<file path="src/rtl/pll_lock_reset_seq_pkg.sv">
// Purpose : shared state encoding and latency helper for the PLL-lock reset sequencer.
// Latency : n/a (types and a constant function only).
// Backpress: n/a.
//
// Contents:
//   seq_state_t      - 2-bit sequencer state, also exported on STATE for debug.
//   release_latency  - clock edges from the first edge sampling PLL_LOCK=1 to FABRIC_RESET_N=1.
package pll_lock_reset_pkg;

    typedef enum logic [1:0] {
        ST_WAIT_LOCK = 2'd0,
        ST_STABILIZE = 2'd1,
        ST_HOLD      = 2'd2,
        ST_RUN       = 2'd3
    } seq_state_t;

    // The synchronizer adds sync_stages edges. The FSM then needs one edge to leave WAIT_LOCK,
    // lock_stable edges in STABILIZE and reset_hold edges in HOLD.
    function automatic int release_latency(input int sync_stages,
                                           input int lock_stable,
                                           input int reset_hold);
        return sync_stages + 1 + lock_stable + reset_hold;
    endfunction

endpackage

</file>
<file path="src/rtl/pll_lock_reset_seq_if.sv">
// Purpose : groups the lock/reset inputs and the status/reset outputs of the sequencer.
// Latency : n/a (wiring only).
// Backpress: none; level and pulse signals only, no handshake.
//
// Signals:
//   PLL_LOCK, EXT_RST_N   - asynchronous inputs, synchronized inside the sequencer.
//   CLEAR_STATUS          - synchronous one-cycle pulse that clears LOCK_LOST and LOSS_CNT.
//   FABRIC_RESET_N, READY - registered release outputs, high only in RUN.
//   LOCK_LOST, LOSS_CNT   - sticky loss flag and saturating loss counter.
//   STATE                 - current sequencer state, for debug.
//   modport master drives the inputs (board/CCC side); modport slave is the sequencer.
interface pll_lock_reset_seq_if #(
    parameter int LOSS_CNT_WIDTH = 8
);
    logic                      PLL_LOCK;
    logic                      EXT_RST_N;
    logic                      CLEAR_STATUS;
    logic                      FABRIC_RESET_N;
    logic                      READY;
    logic                      LOCK_LOST;
    logic [LOSS_CNT_WIDTH-1:0] LOSS_CNT;
    logic [1:0]                STATE;

    modport master (
        output PLL_LOCK, EXT_RST_N, CLEAR_STATUS,
        input  FABRIC_RESET_N, READY, LOCK_LOST, LOSS_CNT, STATE
    );

    modport slave (
        input  PLL_LOCK, EXT_RST_N, CLEAR_STATUS,
        output FABRIC_RESET_N, READY, LOCK_LOST, LOSS_CNT, STATE
    );
endinterface

</file>
<file path="src/rtl/pll_lock_reset_seq_sync.sv">
// Purpose : N-stage single-bit synchronizer with asynchronous active-low clear to 0.
// Latency : STAGES clock edges from d to q.
// Backpress: none.
//
// Ports: clk, rst_n (async clear), d (asynchronous input), q (synchronized output).
// STAGES must be at least 2.
module pll_lock_sync #(
    parameter int STAGES = 2
) (
    input  logic clk,
    input  logic rst_n,
    input  logic d,
    output logic q
);

    logic [STAGES-1:0] chain;

    always_ff @(posedge clk or negedge rst_n) begin
        if (!rst_n) begin
            chain <= '0;
        end else begin
            chain <= {chain[STAGES-2:0], d};
        end
    end

    assign q = chain[STAGES-1];

endmodule

</file>
<file path="src/rtl/pll_lock_reset_seq.sv">
// Purpose : sequences a synchronous-deassert fabric reset from PLL lock and a user reset; logs lock loss.
// Latency : release SYNC_STAGES+1+LOCK_STABLE_CYCLES+RESET_HOLD_CYCLES edges after lock; re-assert SYNC_STAGES+1 edges after a drop.
// Backpress: none; all outputs are registered levels.
//
// Ports: CLK (CCC OUT0), RESETN (async active-low clear of every flop),
//        bus (pll_lock_reset_seq_if.slave): PLL_LOCK/EXT_RST_N/CLEAR_STATUS in,
//        FABRIC_RESET_N/READY/LOCK_LOST/LOSS_CNT/STATE out.
module pll_lock_reset_seq
    import pll_lock_reset_pkg::*;
#(
    parameter int SYNC_STAGES        = 2,
    parameter int LOCK_STABLE_CYCLES = 1024,
    parameter int RESET_HOLD_CYCLES  = 16,
    parameter int CNT_WIDTH          = 16,
    parameter int LOSS_CNT_WIDTH     = 8
) (
    input  logic                 CLK,
    input  logic                 RESETN,
    pll_lock_reset_seq_if.slave  bus
);

    localparam logic [CNT_WIDTH-1:0]      STABLE_LAST = CNT_WIDTH'(LOCK_STABLE_CYCLES - 1);
    localparam logic [CNT_WIDTH-1:0]      HOLD_LAST   = CNT_WIDTH'(RESET_HOLD_CYCLES - 1);
    localparam logic [LOSS_CNT_WIDTH-1:0] LOSS_ONE    = LOSS_CNT_WIDTH'(1);

    logic lock_s;
    logic ext_s;

    seq_state_t                state;
    logic [CNT_WIDTH-1:0]      cnt;
    logic                      fabric_reset_n_q;
    logic                      ready_q;
    logic                      lock_lost_q;
    logic [LOSS_CNT_WIDTH-1:0] loss_cnt_q;

    pll_lock_sync #(.STAGES(SYNC_STAGES)) u_lock_sync (
        .clk   (CLK),
        .rst_n (RESETN),
        .d     (bus.PLL_LOCK),
        .q     (lock_s)
    );

    pll_lock_sync #(.STAGES(SYNC_STAGES)) u_ext_sync (
        .clk   (CLK),
        .rst_n (RESETN),
        .d     (bus.EXT_RST_N),
        .q     (ext_s)
    );

    // Release outputs are assigned 1 only on the branches whose next state is RUN, so they are
    // the registered form of (next_state == RUN) without a separate next-state network.
    always_ff @(posedge CLK or negedge RESETN) begin
        if (!RESETN) begin
            state            <= ST_WAIT_LOCK;
            cnt              <= '0;
            fabric_reset_n_q <= 1'b0;
            ready_q          <= 1'b0;
            lock_lost_q      <= 1'b0;
            loss_cnt_q       <= '0;
        end else begin
            fabric_reset_n_q <= 1'b0;
            ready_q          <= 1'b0;

            // A loss logged in RUN below overrides this clear in the same cycle.
            if (bus.CLEAR_STATUS) begin
                lock_lost_q <= 1'b0;
                loss_cnt_q  <= '0;
            end

            case (state)
                ST_WAIT_LOCK: begin
                    if (lock_s && ext_s) begin
                        state <= ST_STABILIZE;
                        cnt   <= '0;
                    end
                end

                ST_STABILIZE: begin
                    // Any glitch restarts the whole sequence.
                    if (!(lock_s && ext_s)) begin
                        state <= ST_WAIT_LOCK;
                        cnt   <= '0;
                    end else if (cnt == STABLE_LAST) begin
                        state <= ST_HOLD;
                        cnt   <= '0;
                    end else begin
                        cnt <= cnt + CNT_WIDTH'(1);
                    end
                end

                ST_HOLD: begin
                    if (!(lock_s && ext_s)) begin
                        state <= ST_WAIT_LOCK;
                        cnt   <= '0;
                    end else if (cnt == HOLD_LAST) begin
                        state            <= ST_RUN;
                        cnt              <= '0;
                        fabric_reset_n_q <= 1'b1;
                        ready_q          <= 1'b1;
                    end else begin
                        cnt <= cnt + CNT_WIDTH'(1);
                    end
                end

                ST_RUN: begin
                    // Lock loss takes priority over a simultaneous user reset so it is always logged.
                    if (!lock_s) begin
                        state       <= ST_WAIT_LOCK;
                        lock_lost_q <= 1'b1;
                        if (bus.CLEAR_STATUS) begin
                            loss_cnt_q <= LOSS_ONE;
                        end else if (loss_cnt_q != '1) begin
                            loss_cnt_q <= loss_cnt_q + LOSS_ONE;
                        end
                    end else if (!ext_s) begin
                        state <= ST_WAIT_LOCK;
                    end else begin
                        fabric_reset_n_q <= 1'b1;
                        ready_q          <= 1'b1;
                    end
                end

                default: begin
                    state <= ST_WAIT_LOCK;
                    cnt   <= '0;
                end
            endcase
        end
    end

    assign bus.FABRIC_RESET_N = fabric_reset_n_q;
    assign bus.READY          = ready_q;
    assign bus.LOCK_LOST      = lock_lost_q;
    assign bus.LOSS_CNT       = loss_cnt_q;
    assign bus.STATE          = state;

endmodule

</file>
<file path="src/flat_wrapper.sv">
// flat-port wrapper written by rule: the top's interface ports become plain ports
module pll_lock_reset_seq_flat import pll_lock_reset_pkg::*;
#(
    parameter int SYNC_STAGES        = 2,
    parameter int LOCK_STABLE_CYCLES = 1024,
    parameter int RESET_HOLD_CYCLES  = 16,
    parameter int CNT_WIDTH          = 16,
    parameter int LOSS_CNT_WIDTH     = 8
)
  (CLK, RESETN, bus_PLL_LOCK, bus_EXT_RST_N, bus_CLEAR_STATUS, bus_FABRIC_RESET_N, bus_READY, bus_LOCK_LOST, bus_LOSS_CNT, bus_STATE);
  pll_lock_reset_seq_if #(.LOSS_CNT_WIDTH(LOSS_CNT_WIDTH)) bus_i ();
  input  logic CLK;
  input  logic RESETN;
  input wire logic [$bits(bus_i.PLL_LOCK)-1:0] bus_PLL_LOCK;
  input wire logic [$bits(bus_i.EXT_RST_N)-1:0] bus_EXT_RST_N;
  input wire logic [$bits(bus_i.CLEAR_STATUS)-1:0] bus_CLEAR_STATUS;
  output wire logic [$bits(bus_i.FABRIC_RESET_N)-1:0] bus_FABRIC_RESET_N;
  output wire logic [$bits(bus_i.READY)-1:0] bus_READY;
  output wire logic [$bits(bus_i.LOCK_LOST)-1:0] bus_LOCK_LOST;
  output wire logic [$bits(bus_i.LOSS_CNT)-1:0] bus_LOSS_CNT;
  output wire logic [$bits(bus_i.STATE)-1:0] bus_STATE;
  assign bus_i.PLL_LOCK = bus_PLL_LOCK;
  assign bus_i.EXT_RST_N = bus_EXT_RST_N;
  assign bus_i.CLEAR_STATUS = bus_CLEAR_STATUS;
  assign bus_FABRIC_RESET_N = bus_i.FABRIC_RESET_N;
  assign bus_READY = bus_i.READY;
  assign bus_LOCK_LOST = bus_i.LOCK_LOST;
  assign bus_LOSS_CNT = bus_i.LOSS_CNT;
  assign bus_STATE = bus_i.STATE;
  pll_lock_reset_seq #(.SYNC_STAGES(SYNC_STAGES), .LOCK_STABLE_CYCLES(LOCK_STABLE_CYCLES), .RESET_HOLD_CYCLES(RESET_HOLD_CYCLES), .CNT_WIDTH(CNT_WIDTH), .LOSS_CNT_WIDTH(LOSS_CNT_WIDTH)) u_core (.CLK(CLK), .RESETN(RESETN), .bus(bus_i));
endmodule
</file>
<file path="config.mk">
export PLATFORM = ihp-sg13g2
export DESIGN_NAME = pll_lock_reset_seq_flat
export DESIGN_NICKNAME = d
export VERILOG_FILES = /design/src/rtl/pll_lock_reset_seq_pkg.sv /design/src/rtl/pll_lock_reset_seq_if.sv /design/src/rtl/pll_lock_reset_seq_sync.sv /design/src/rtl/pll_lock_reset_seq.sv /design/src/flat_wrapper.sv
export SDC_FILE = /design/constraint.sdc
export NUM_CORES = 1
export LEC_CHECK = 0
export ABC_AREA = 1
export BUFFER_PORTS_ARGS = -buffer_cell sg13g2_buf_2
export CAP_MARGIN = 25
export CORE_MARGIN = 24
export CORE_UTILIZATION = 45
export CTS_CLUSTER_DIAMETER = 30
export CTS_CLUSTER_SIZE = 4
export DETAILED_ROUTE_END_ITERATION = 10
export PLACE_DENSITY = 0.7
export REMOVE_ABC_BUFFERS = 1
export SYNTH_ARGS = -nofsm -noshare
export SYNTH_HDL_FRONTEND = slang
export SYNTH_SLANG_ARGS = --single-unit
</file>
<file path="constraint.sdc">
create_clock -name CLK -period 3.4 [get_ports CLK]
set_input_delay 0.51 -clock CLK [delete_from_list [all_inputs] [get_ports CLK]]
set_output_delay 0.51 -clock CLK [all_outputs]
set_load 0.01 [all_outputs]
</file>
==> results of run 1 <==
==> metal layers <==
metal / vias to the layer above / track usage, % / share of wire [%]
Metal5: - / 0 / 0
Metal4: 0 / 0 / 1.4
Metal3: 11 / 6.405 / 44
Metal2: 551 / 9.880 / 54
Metal1: 685 / - / -
==> kinds of logic after synthesis <==
family	Yosys count	share of synthesized area [%]
AOI/OAI and AO/OA	22	7.660
DFF	32	55.64
buffers and inverters	36	7.083
and+or+nand+nor	95	29.11
xor gates and xnor gates	1	0.5151
==> power by group <==
part           internal (uW)  total (uW)  switching [uW]
registers                556         577            21.5
logic                   50.4         137            86.6
clock network           96.5         180            83.0
==> worst max-delay path, stage by stage, from the launching register on <==
cell	delay, ns
dfrbpq_1	0.24
nand2_2	0.07
nor2_2	0.06
nand3_1	0.13
nor3_2	0.15
nand3_1	0.22
nor4_1	0.24
nor2_1	0.08
nor2_1	0.07
==> placed cells by master, fill, tap and decap left out, types with 5 or more instances in the layout <==
| master | count |
|---|---|
| buf_1 | 5 |
| nor2_1 | 28 |
| o21ai_1 | 8 |
| nand2_2 | 5 |
| buf_4 | 9 |
| buf_2 | 17 |
| nand3_1 | 9 |
| a21oi_1 | 9 |
| inv_1 | 34 |
| dfrbpq_1 | 32 |
| nor3_1 | 21 |
| nand2_1 | 17 |
==> state kept, by name (all words and copies together) (netlist names) <==
register	flops
u_core.bus.FABRIC_RESET_N	1
u_core.bus.LOSS_CNT	8
u_core.bus.STATE	2
u_core.cnt	16
u_core.u_ext_sync.chain	2
u_core.bus.LOCK_LOST	1
u_core.u_lock_sync.chain	2
==> cell type report <==
| cell class | instances | area (um^2) | share of cell area, % |
|---|---|---|---|
| multi-input combinational | 118 | 1051 | 33.62 |
| timing repair buffer | 22 | 190.5 | 6.098 |
| clock buffer | 9 | 130.6 | 4.181 |
| sequential | 32 | 1568 | 50.17 |
| inverter | 34 | 185.1 | 5.923 |
==> final timing paths <==
check	startpoint	end	depth (start not counted)
worst max-delay path	u_core.cnt[0]$_DFFE_PN0P_	u_core.cnt[14]$_DFFE_PN0P_	8
worst min register to register	u_core.u_ext_sync.chain[0]$_DFF_PN0_	u_core.u_ext_sync.chain[1]$_DFF_PN0_	0
worst max register to register	u_core.cnt[0]$_DFFE_PN0P_	u_core.cnt[14]$_DFFE_PN0P_	8
min in group asynchronous	RESETN	u_core.cnt[14]$_DFFE_PN0P_	1
max in group asynchronous	RESETN	u_core.cnt[9]$_DFFE_PN0P_	4
worst min-delay path	u_core.u_ext_sync.chain[0]$_DFF_PN0_	u_core.u_ext_sync.chain[1]$_DFF_PN0_	0
==> metrics by stage <==
step | std cells | cell area [um^2] | hold WS (ns) | util, %
after floorplan | 184 | 2803 | 0.1836 | -
after global placement | 206 | 2994 | 0.1863 | 50.30
after detailed placement | 206 | 2994 | 0.1842 | 50.30
after CTS | 215 | 3124 | 0.1939 | 52.50
after global routing | 215 | 3124 | 0.1984 | 52.50
final | 215 | 3124 | 0.1935 | 52.50
==> results.py, run 1 <==
metrics = {
    "critical_path": {
        "crit_required_ns": 3.49,
        "path_max_fanout": 5,
        "crit_type": "reg2reg",
        "crit_arrival_ns": 1.48,
        "ff2ff_setup_slack_ns": 2.02,
        "start_kind": "flop",
        "end_kind": "flop",
    },
    "cts": {
        "cts_sinks": 32,
        "root_buffer": "buf_4",
        "cts_tree": "done",
        "htree_levels": 3,
        "clkLatencyLatePin_ns": 0.21,
        "cts.path.max_buffers": 2,
        "numCtsBuffers": 9,
        "cts-resized-gates": 0,
        "clkTransAtPathRegs_ns": 0.04,
        "cts_hold_buf": 0,
        "cts_setup_buffers": 0,
    },
    "timing": {
        "clock.fmax_ghz": 0.7231,
        "period_minus_slack_ns": 1.383,
        "slew_headroom_pct": 89.80,
        "hold_violations": 0,
        "setup_viol": 0,
        "drv_slew": 0,
        "tightest_slew_ns": 0.2557,
        "fin_setup_tns_ns": 0,
        "drv_fanout": 0,
        "rsz0062_at_grt": "no",
        "finalCritPeriodShare_pct": 40.68,
        "finClkSkew_ns": 0.005022,
        "worst_slack_ns": 2.017,
    },
    "die": {
        "rows": 20,
        "fp.coreArea_um2": 5951,
        "taps": 0,
        "start_util_pct": 47.35,
        "dieArea_um2": 16160,
        "die_w_um": 127.1,
        "io_pins": 18,
        "fp.dieH_um": 127.1,
    },
    "routing": {
        "vias": 1247,
        "dr_wl_metal4_um": 59,
        "wl_metal3_um": 1903,
        "finalWirelength_um": 4303,
        "drtIter0Drc": 54,
        "ant_nets": 0,
        "wl_per_cell_um": 20.01,
        "route.detailed.drc": 0,
        "viasPerCell": 5.800,
        "wl_metal2_um": 2340,
        "firstDrtPassIters": 4,
    },
    "synth": {
        "post-synth-top-count-cell": "inv_1",
        "synth_cell_types": 22,
        "ys_ff_latch": 32,
        "synth_top_cells_by_count": "inv_1 (34), dfrbpq_1 (32), nor2_1 (28)",
        "synth_area_um2": 2818,
        "syn_area_per_cell_um2": 15.15,
        "synth_top_area_share_pct": 55.64,
        "synth_ff_type": "dfrbpq_1",
        "yosys_warnings": 1,
        "synth_area_leader_cell": "dfrbpq_1",
        "netlist_instances": 186,
        "netlist_top_cells_area": "dfrbpq_1 (56%), nor2_1 (7.2%), nor3_1 (6.8%), inv_1 (6.6%), nand2_1 (4.4%)",
        "yosysSeqAreaShare_pct": 55.64,
    },
    "cells_and_area": {
        "n_antenna_cell": 0,
        "nets": 222,
        "fill_cells": 348,
        "drive_above_1_share_pct": 16.74,
        "areaGrowthSynthToFinish_pct": 10.88,
    },
    "global_route": {
        "antenna_found_initial": 0,
        "grt_overflow": 0,
        "grt_pass1_vias": 1280,
        "grt_use_total_pct": 3.971,
        "grt_pass1_wl_um": 7020,
        "grt_max_degree": 9,
    },
    "hold_path": {
        "holdCritPathClass": "reg2reg",
    },
    "place": {
        "dp.final_hpwl_um": 3352,
        "port_buffers": 17,
        "gp_congestion": 0.5004,
        "dp_worst_setup_slack_ns": 1.904,
    },
    "pwr": {
        "leakage_uw": 0.1885,
        "ir_drop_uv": 3070,
        "powerDensity_nw_per_um2": 286.1,
        "total_power_uw": 893.9,
    },
    "run": {
        "drv_cap": 0,
    },
    "outcome": {
        "status": "finished, final reports clean",
    },
}
No activity file was read; power rests on OpenSTA's default activity.
==> inputs of run 2 (changes only) <==
- clock period: 3.4 -> 1.4 ns (I/O delays scaled with it)
==> run 2 against run 1 <==
Critical path depth is 2 higher. Via count is 3.0% higher. Setup slack worse by 1.8 ns. Die area stayed put. Final area is 2.1% higher. Count of clock-buffer cells in the layout stayed put. Largest cell class unchanged. Clock skew is 0.00065 ns lower. Critical path type unchanged. Largest power group unchanged. Combinational power grew to 2.6 times the previous value.
==> results.py, run 2 (synthesized netlist as in run 1, its figures left out) <==
metrics = {
    "critical_path": {
        "cp_num_buf_inv": 1,
        "critPathMostFrequentCell": "nand3_1",
        "start_kind": "flop",
        "path_max_fanout": 5,
        "crit_arrival_ns": 1.33,
        "path_delay_family": "simple AND/OR/NAND/NOR gates",
        "cpPeakStageDelay_ns": 0.23,
        "worstPathCellList": "nand2_2, nor2_2, nand3_1, nor3_2, nand3_1, buf_4, nor3_2, nand3_1, nand2_1, nor2b_2",
        "reg2reg_from": "u_core.cnt[0]$_DFFE_PN0P_",
        "end_kind": "flop",
        "crit_type": "reg2reg",
        "crit_required_ns": 1.51,
        "worst_path_max_delay_cell": "dfrbpq_1",
        "crit_start": "u_core.cnt[0]$_DFFE_PN0P_",
    },
    "cells_and_area": {
        "top_register": "u_core.cnt",
        "fill_cells": 348,
        "areaGrowthSynthToFinish_pct": 13.20,
        "nets": 228,
        "layout.cells.most_common_list": "inv_1 (34), dfrbpq_1 (32), nor2_1 (27)",
        "largest_register_ffs": 16,
        "final_cell_area_um2": 3190,
        "final_core_util_pct": 53.60,
        "multi_input_area_um2": 1065,
        "drive_above_1_share_pct": 17.65,
        "mostFrequentLayoutCell": "inv_1",
        "seq_area_um2": 1568,
        "n_antenna_cell": 0,
    },
    "routing": {
        "vias": 1284,
        "firstDrtPassIters": 4,
        "viasPerCell": 5.810,
        "drtIter0Drc": 80,
        "ant_nets": 0,
        "finalWirelength_um": 4146,
        "route.detailed.drc": 0,
        "wl_per_cell_um": 18.76,
    },
    "timing": {
        "tightest_slew_ns": 0.2235,
        "finClkSkew_ns": 0.004370,
        "period_minus_slack_ns": 1.220,
        "setup_viol": 0,
        "drv_fanout": 0,
        "fin_setup_tns_ns": 0,
        "drv_slew": 0,
        "rsz0062_at_grt": "no",
        "slew_headroom_pct": 91.09,
        "hold_violations": 0,
        "finalCritPeriodShare_pct": 87.15,
        "clock.fmax_ghz": 0.8196,
        "whs_ns": 0.08160,
    },
    "place": {
        "port_buffers": 17,
        "dp.final_hpwl_um": 3242,
        "dpl_cell_area_um2": 3030,
        "gp_congestion": 0.4878,
    },
    "hold_path": {
        "min-delay-start": "bus_EXT_RST_N",
        "holdCritPathClass": "in2reg",
    },
    "die": {
        "start_util_pct": 47.35,
        "fp.dieH_um": 127.1,
        "rows": 20,
        "taps": 0,
        "io_pins": 18,
        "die_w_um": 127.1,
        "fp.coreArea_um2": 5951,
        "dieArea_um2": 16160,
    },
    "pwr": {
        "leakage_uw": 0.1836,
        "total_power_uw": 2180,
        "ir_drop_uv": 6767,
        "powerDensity_nw_per_um2": 683.4,
    },
    "global_route": {
        "grt_overflow": 0,
        "busiest_layer": "Metal2",
        "metal3_usage_pct": 6.695,
        "antenna_found_initial": 0,
        "grt_use_total_pct": 3.984,
        "grt_pass1_wl_um": 7156,
        "grt_max_degree": 9,
        "grt_pass1_vias": 1318,
        "metal4_usage_pct": 0,
        "use_metal2_pct": 9.559,
    },
    "cts": {
        "numCtsBuffers": 9,
        "cts_hold_buf": 0,
        "htree_levels": 3,
        "cts.path.max_buffers": 2,
        "clkLatencyLatePin_ns": 0.21,
        "clkTransAtPathRegs_ns": 0.04,
        "cts_tree": "done",
        "root_buffer": "buf_4",
        "cts_sinks": 32,
    },
    "run": {
        "drv_cap": 0,
    },
    "outcome": {
        "status": "finished, final reports clean",
    },
}
## run 2: layout make-up
class | instances | share of cell area, %
timing repair buffer | 28 | 7.565
inverter | 34 | 5.802
sequential | 32 | 49.15
clock buffer | 9 | 4.096
multi-input combinational | 118 | 33.39
## run 2: routing by layer
metal   vias up  wire (um)
Metal5        -          0
Metal1      701          -
Metal2      561       2084
Metal3       22       1982
Metal4        0         79
## run 2: final timing paths
path / cells after the start / slack, ns / endpoint
min: 1 / 0.08 / u_core.u_ext_sync.chain[0]$_DFF_PN0_
max: 10 / 0.18 / u_core.cnt[15]$_DFFE_PN0P_
min reg2reg: 0 / 0.20 / u_core.u_ext_sync.chain[1]$_DFF_PN0_
max in group asynchronous: 2 / 0.90 / u_core.cnt[8]$_DFFE_PN0P_
max reg2reg: 10 / 0.18 / u_core.cnt[15]$_DFFE_PN0P_
min in group asynchronous: 1 / 0.21 / u_core.u_lock_sync.chain[0]$_DFF_PN0_
## run 2: power breakdown
part,switching (uW),internal [uW]
logic,217,134
clock network,194,234
registers,50.5,1350
total,461,1720
## run 2: timing repair
| action | in CTS | in global routing |
|---|---|---|
| resized for setup | 0 | 2 |
| setup buffers | 0 | 1 |
| endpoints found under the hold margin | 0 | 0 |
| endpoints found under the setup margin | 0 | 5 |
## run 2: per-stage QoR
step / worst slack [ns] / std cells
floorplan: 0.2373 / 184
global placement: 0.1783 / 211
detailed placement: 0.1506 / 211
CTS: 0.1348 / 220
global route: 0.03993 / 221
finish: 0.1799 / 221
## run 2: worst register-to-register path: stages, from the launching register on
cell	delay, ns
dfrbpq_1	0.23
nand2_2	0.07
nor2_2	0.05
nand3_1	0.13
nor3_2	0.11
nand3_1	0.10
buf_4	0.10
nor3_2	0.12
nand3_1	0.10
nand2_1	0.07
nor2b_2	0.03
==> inputs of run 3 (changes only) <==
- ABC_AREA: 1 -> 0
- PLACE_DENSITY: 0.7 -> 0.69
==> run 3 against run 2 <==
Die area up 4.4%. Synthesized area up 7.1%. Sequential cell count unchanged. Highest routed layer unchanged.
==> results.py, run 3 <==
metrics = {
    "outcome": {
        "status": "finished, final reports clean",
    },
    "synth": {
        "synth-xor-area-share_pct": 8.659,
        "synth_top_cells_by_count": "dfrbpq_1 (32), nor2_1 (27), xnor2_1 (17)",
        "synth_cell_types": 29,
        "synth_ff_type": "dfrbpq_1",
        "synth_area_leader_cell": "dfrbpq_1",
        "netlist_top_cells_area": "dfrbpq_1 (52%), xnor2_1 (8.2%), nor2_1 (6.5%), nor4_2 (3.6%), nor3_1 (2.7%)",
        "post-synth-top-count-cell": "dfrbpq_1",
        "yosysSeqAreaShare_pct": 51.95,
        "yosys_warnings": 1,
        "synth_compound_area_share_pct": 6.133,
        "syn_area_per_cell_um2": 17.96,
        "synth_area_um2": 3017,
        "synth_mux_area_share_pct": 0.6615,
        "synth_top_area_share_pct": 51.95,
        "yosys.area_share.simple_pct": 26.52,
        "netlist_instances": 168,
        "synth_comb_area_leader": "simple AND/OR/NAND/NOR gates",
        "ys_ff_latch": 32,
    },
    "critical_path": {
        "start_kind": "flop",
        "path_delay_family": "simple AND/OR/NAND/NOR gates",
        "path_depth": 6,
        "end_kind": "flop",
        "path_max_fanout": 7,
        "worst_path_max_delay_cell": "dfrbpq_1",
        "r2r_cells": 6,
        "worstPathCellList": "and4_1, nand2_2, buf_1, nor4_1, xnor2_1, nor2_1",
        "cp_num_buf_inv": 1,
        "cpPeakStageDelay_ns": 0.23,
        "crit_type": "reg2reg",
        "crit_required_ns": 1.50,
        "crit_arrival_ns": 1.29,
    },
    "place": {
        "dp.final_hpwl_um": 3437,
        "port_buffers": 17,
        "gp_congestion": 0.4632,
        "place_inst": 190,
    },
    "cells_and_area": {
        "largest_register_ffs": 16,
        "seq_area_um2": 1568,
        "fill_cells": 362,
        "multi_input_area_um2": 1266,
        "nets": 206,
        "final_core_util_pct": 50.59,
        "top_register": "u_core.cnt",
        "layout.cells.non_filler": 199,
        "n_antenna_cell": 0,
        "drive_above_1_share_pct": 20.10,
        "mostFrequentLayoutCell": "dfrbpq_1",
        "layout.cells.most_common_list": "dfrbpq_1 (32), nor2_1 (27), buf_2 (19)",
        "areaGrowthSynthToFinish_pct": 8.599,
    },
    "timing": {
        "slew_headroom_pct": 90.00,
        "finalCritPeriodShare_pct": 85.01,
        "whs_ns": 0.07822,
        "period_minus_slack_ns": 1.190,
        "setup_viol": 0,
        "finClkSkew_ns": 0.004791,
        "tightest_slew_ns": 0.2507,
        "rsz0062_at_grt": "no",
        "drv_slew": 0,
        "clock.fmax_ghz": 0.8403,
        "hold_violations": 0,
        "fin_setup_tns_ns": 0,
        "drv_fanout": 0,
    },
    "cts": {
        "cts_sinks": 32,
        "cts_tree": "done",
        "cts_hold_buf": 0,
        "root_buffer": "buf_4",
        "cts.path.max_buffers": 2,
        "clkLatencyLatePin_ns": 0.22,
        "cts_setup_buffers": 0,
        "numCtsBuffers": 9,
        "cts-resized-gates": 0,
        "htree_levels": 3,
        "clkTransAtPathRegs_ns": 0.04,
    },
    "pwr": {
        "p_sw_uw": 272.3,
        "ir_drop_uv": 3662,
        "p_seq_share_pct": 71.2,
        "total_power_uw": 1798,
        "swShare_pct": 15.14,
        "p_int_uw": 1526,
        "leakage_uw": 0.2159,
        "power_frac_comb_pct": 4.3,
        "powerDensity_nw_per_um2": 548.8,
        "clkPwrFrac_pct": 24.6,
    },
    "die": {
        "dieArea_um2": 16870,
        "taps": 0,
        "fp.dieH_um": 129.9,
        "fp.coreArea_um2": 6477,
        "io_pins": 18,
        "die_w_um": 129.9,
        "rows": 21,
        "start_util_pct": 46.58,
    },
    "hold_path": {
        "holdCritPathClass": "in2reg",
        "holdPathStages": 1,
    },
    "global_route": {
        "grt_use_total_pct": 4.034,
        "antenna_found_initial": 0,
        "grt_max_degree": 9,
        "grt_overflow": 0,
        "grt_pass1_wl_um": 7646,
        "grt_pass1_vias": 1281,
    },
    "routing": {
        "viasPerCell": 6.181,
        "wl_metal3_um": 1887,
        "wl_per_cell_um": 22.34,
        "finalWirelength_um": 4446,
        "ant_nets": 0,
        "highest_layer": "Metal4",
        "firstDrtPassIters": 4,
        "drtIter0Drc": 78,
        "vias": 1230,
        "wl_metal2_um": 2445,
        "route.detailed.drc": 0,
        "dr_wl_metal4_um": 112,
    },
    "run": {
        "drv_cap": 0,
    },
}
run 3: cell types whose count changed after synthesis, moves of 4 or more:
cell	change
inv_1	-25
and4_1	+4
xnor2_1	+16
nor3_1	-12
nand2_1	-8
nor4_2	+5
run 3: worst register-to-register path, stage delays in order, from the launching register on:
cell	delay, ns
dfrbpq_1	0.23
and4_1	0.20
nand2_2	0.13
buf_1	0.14
nor4_1	0.20
xnor2_1	0.13
nor2_1	0.04
run 3: metrics by stage:
stage               cell area, um^2  setup slack (ns)
floorplan                      2901            0.2720
global placement               3146            0.2735
detailed placement             3146            0.2051
CTS                            3277            0.2039
global route                   3277            0.1069
finish                         3277            0.2099
run 3: path summary, 6_finish.rpt:
check	slack [ns]	startpoint	end
worst max-delay path	0.21	u_core.cnt[1]$_DFFE_PN0P_	u_core.cnt[9]$_DFFE_PN0P_
worst min-delay path	0.08	bus_PLL_LOCK	u_core.u_lock_sync.chain[0]$_DFF_PN0_
worst max register to register	0.21	u_core.cnt[1]$_DFFE_PN0P_	u_core.cnt[9]$_DFFE_PN0P_
worst min register to register	0.19	u_core.u_ext_sync.chain[0]$_DFF_PN0_	u_core.u_ext_sync.chain[1]$_DFF_PN0_
max in group asynchronous	0.79	RESETN	u_core.u_ext_sync.chain[0]$_DFF_PN0_
min in group asynchronous	0.23	RESETN	u_core.bus.LOSS_CNT[3]$_DFF_PN0_
run 3: cell families (layout without fill, tap and decap cells):
logic type | Yosys count | count (layout)
compound gates | 19 | 19
xor+xnor | 18 | 18
buf+inv | 17 | 48
flops | 32 | 32
mux | 1 | 1
simple gates | 81 | 81
run 3: final cells by class:
type,count,share of cell area [%]
inverters,10,2.049
repair buffers,29,7.475
flip-flops and latches,32,47.84
clock buffers,9,3.987
multi-input cells,119,38.65
run 3: power by group through the flow:
stage | registers, uW | logic, uW | clock network (uW)
global route | 1280 | 88.4 | 495
detailed placement | 1290 | 77.0 | 0
CTS | 1280 | 77.4 | 464
finish | 1280 | 77.1 | 442
floorplan | 1290 | 40.7 | 0
global placement | 1290 | 74.7 | 0
run 3: layer usage:
| metal | vias to the layer above | GRT usage [%] |
|---|---|---|
| Metal1 | 663 | - |
| Metal2 | 539 | 10.54 |
| Metal3 | 28 | 6.105 |
| Metal4 | 0 | 0 |
| Metal5 | - | 0 |
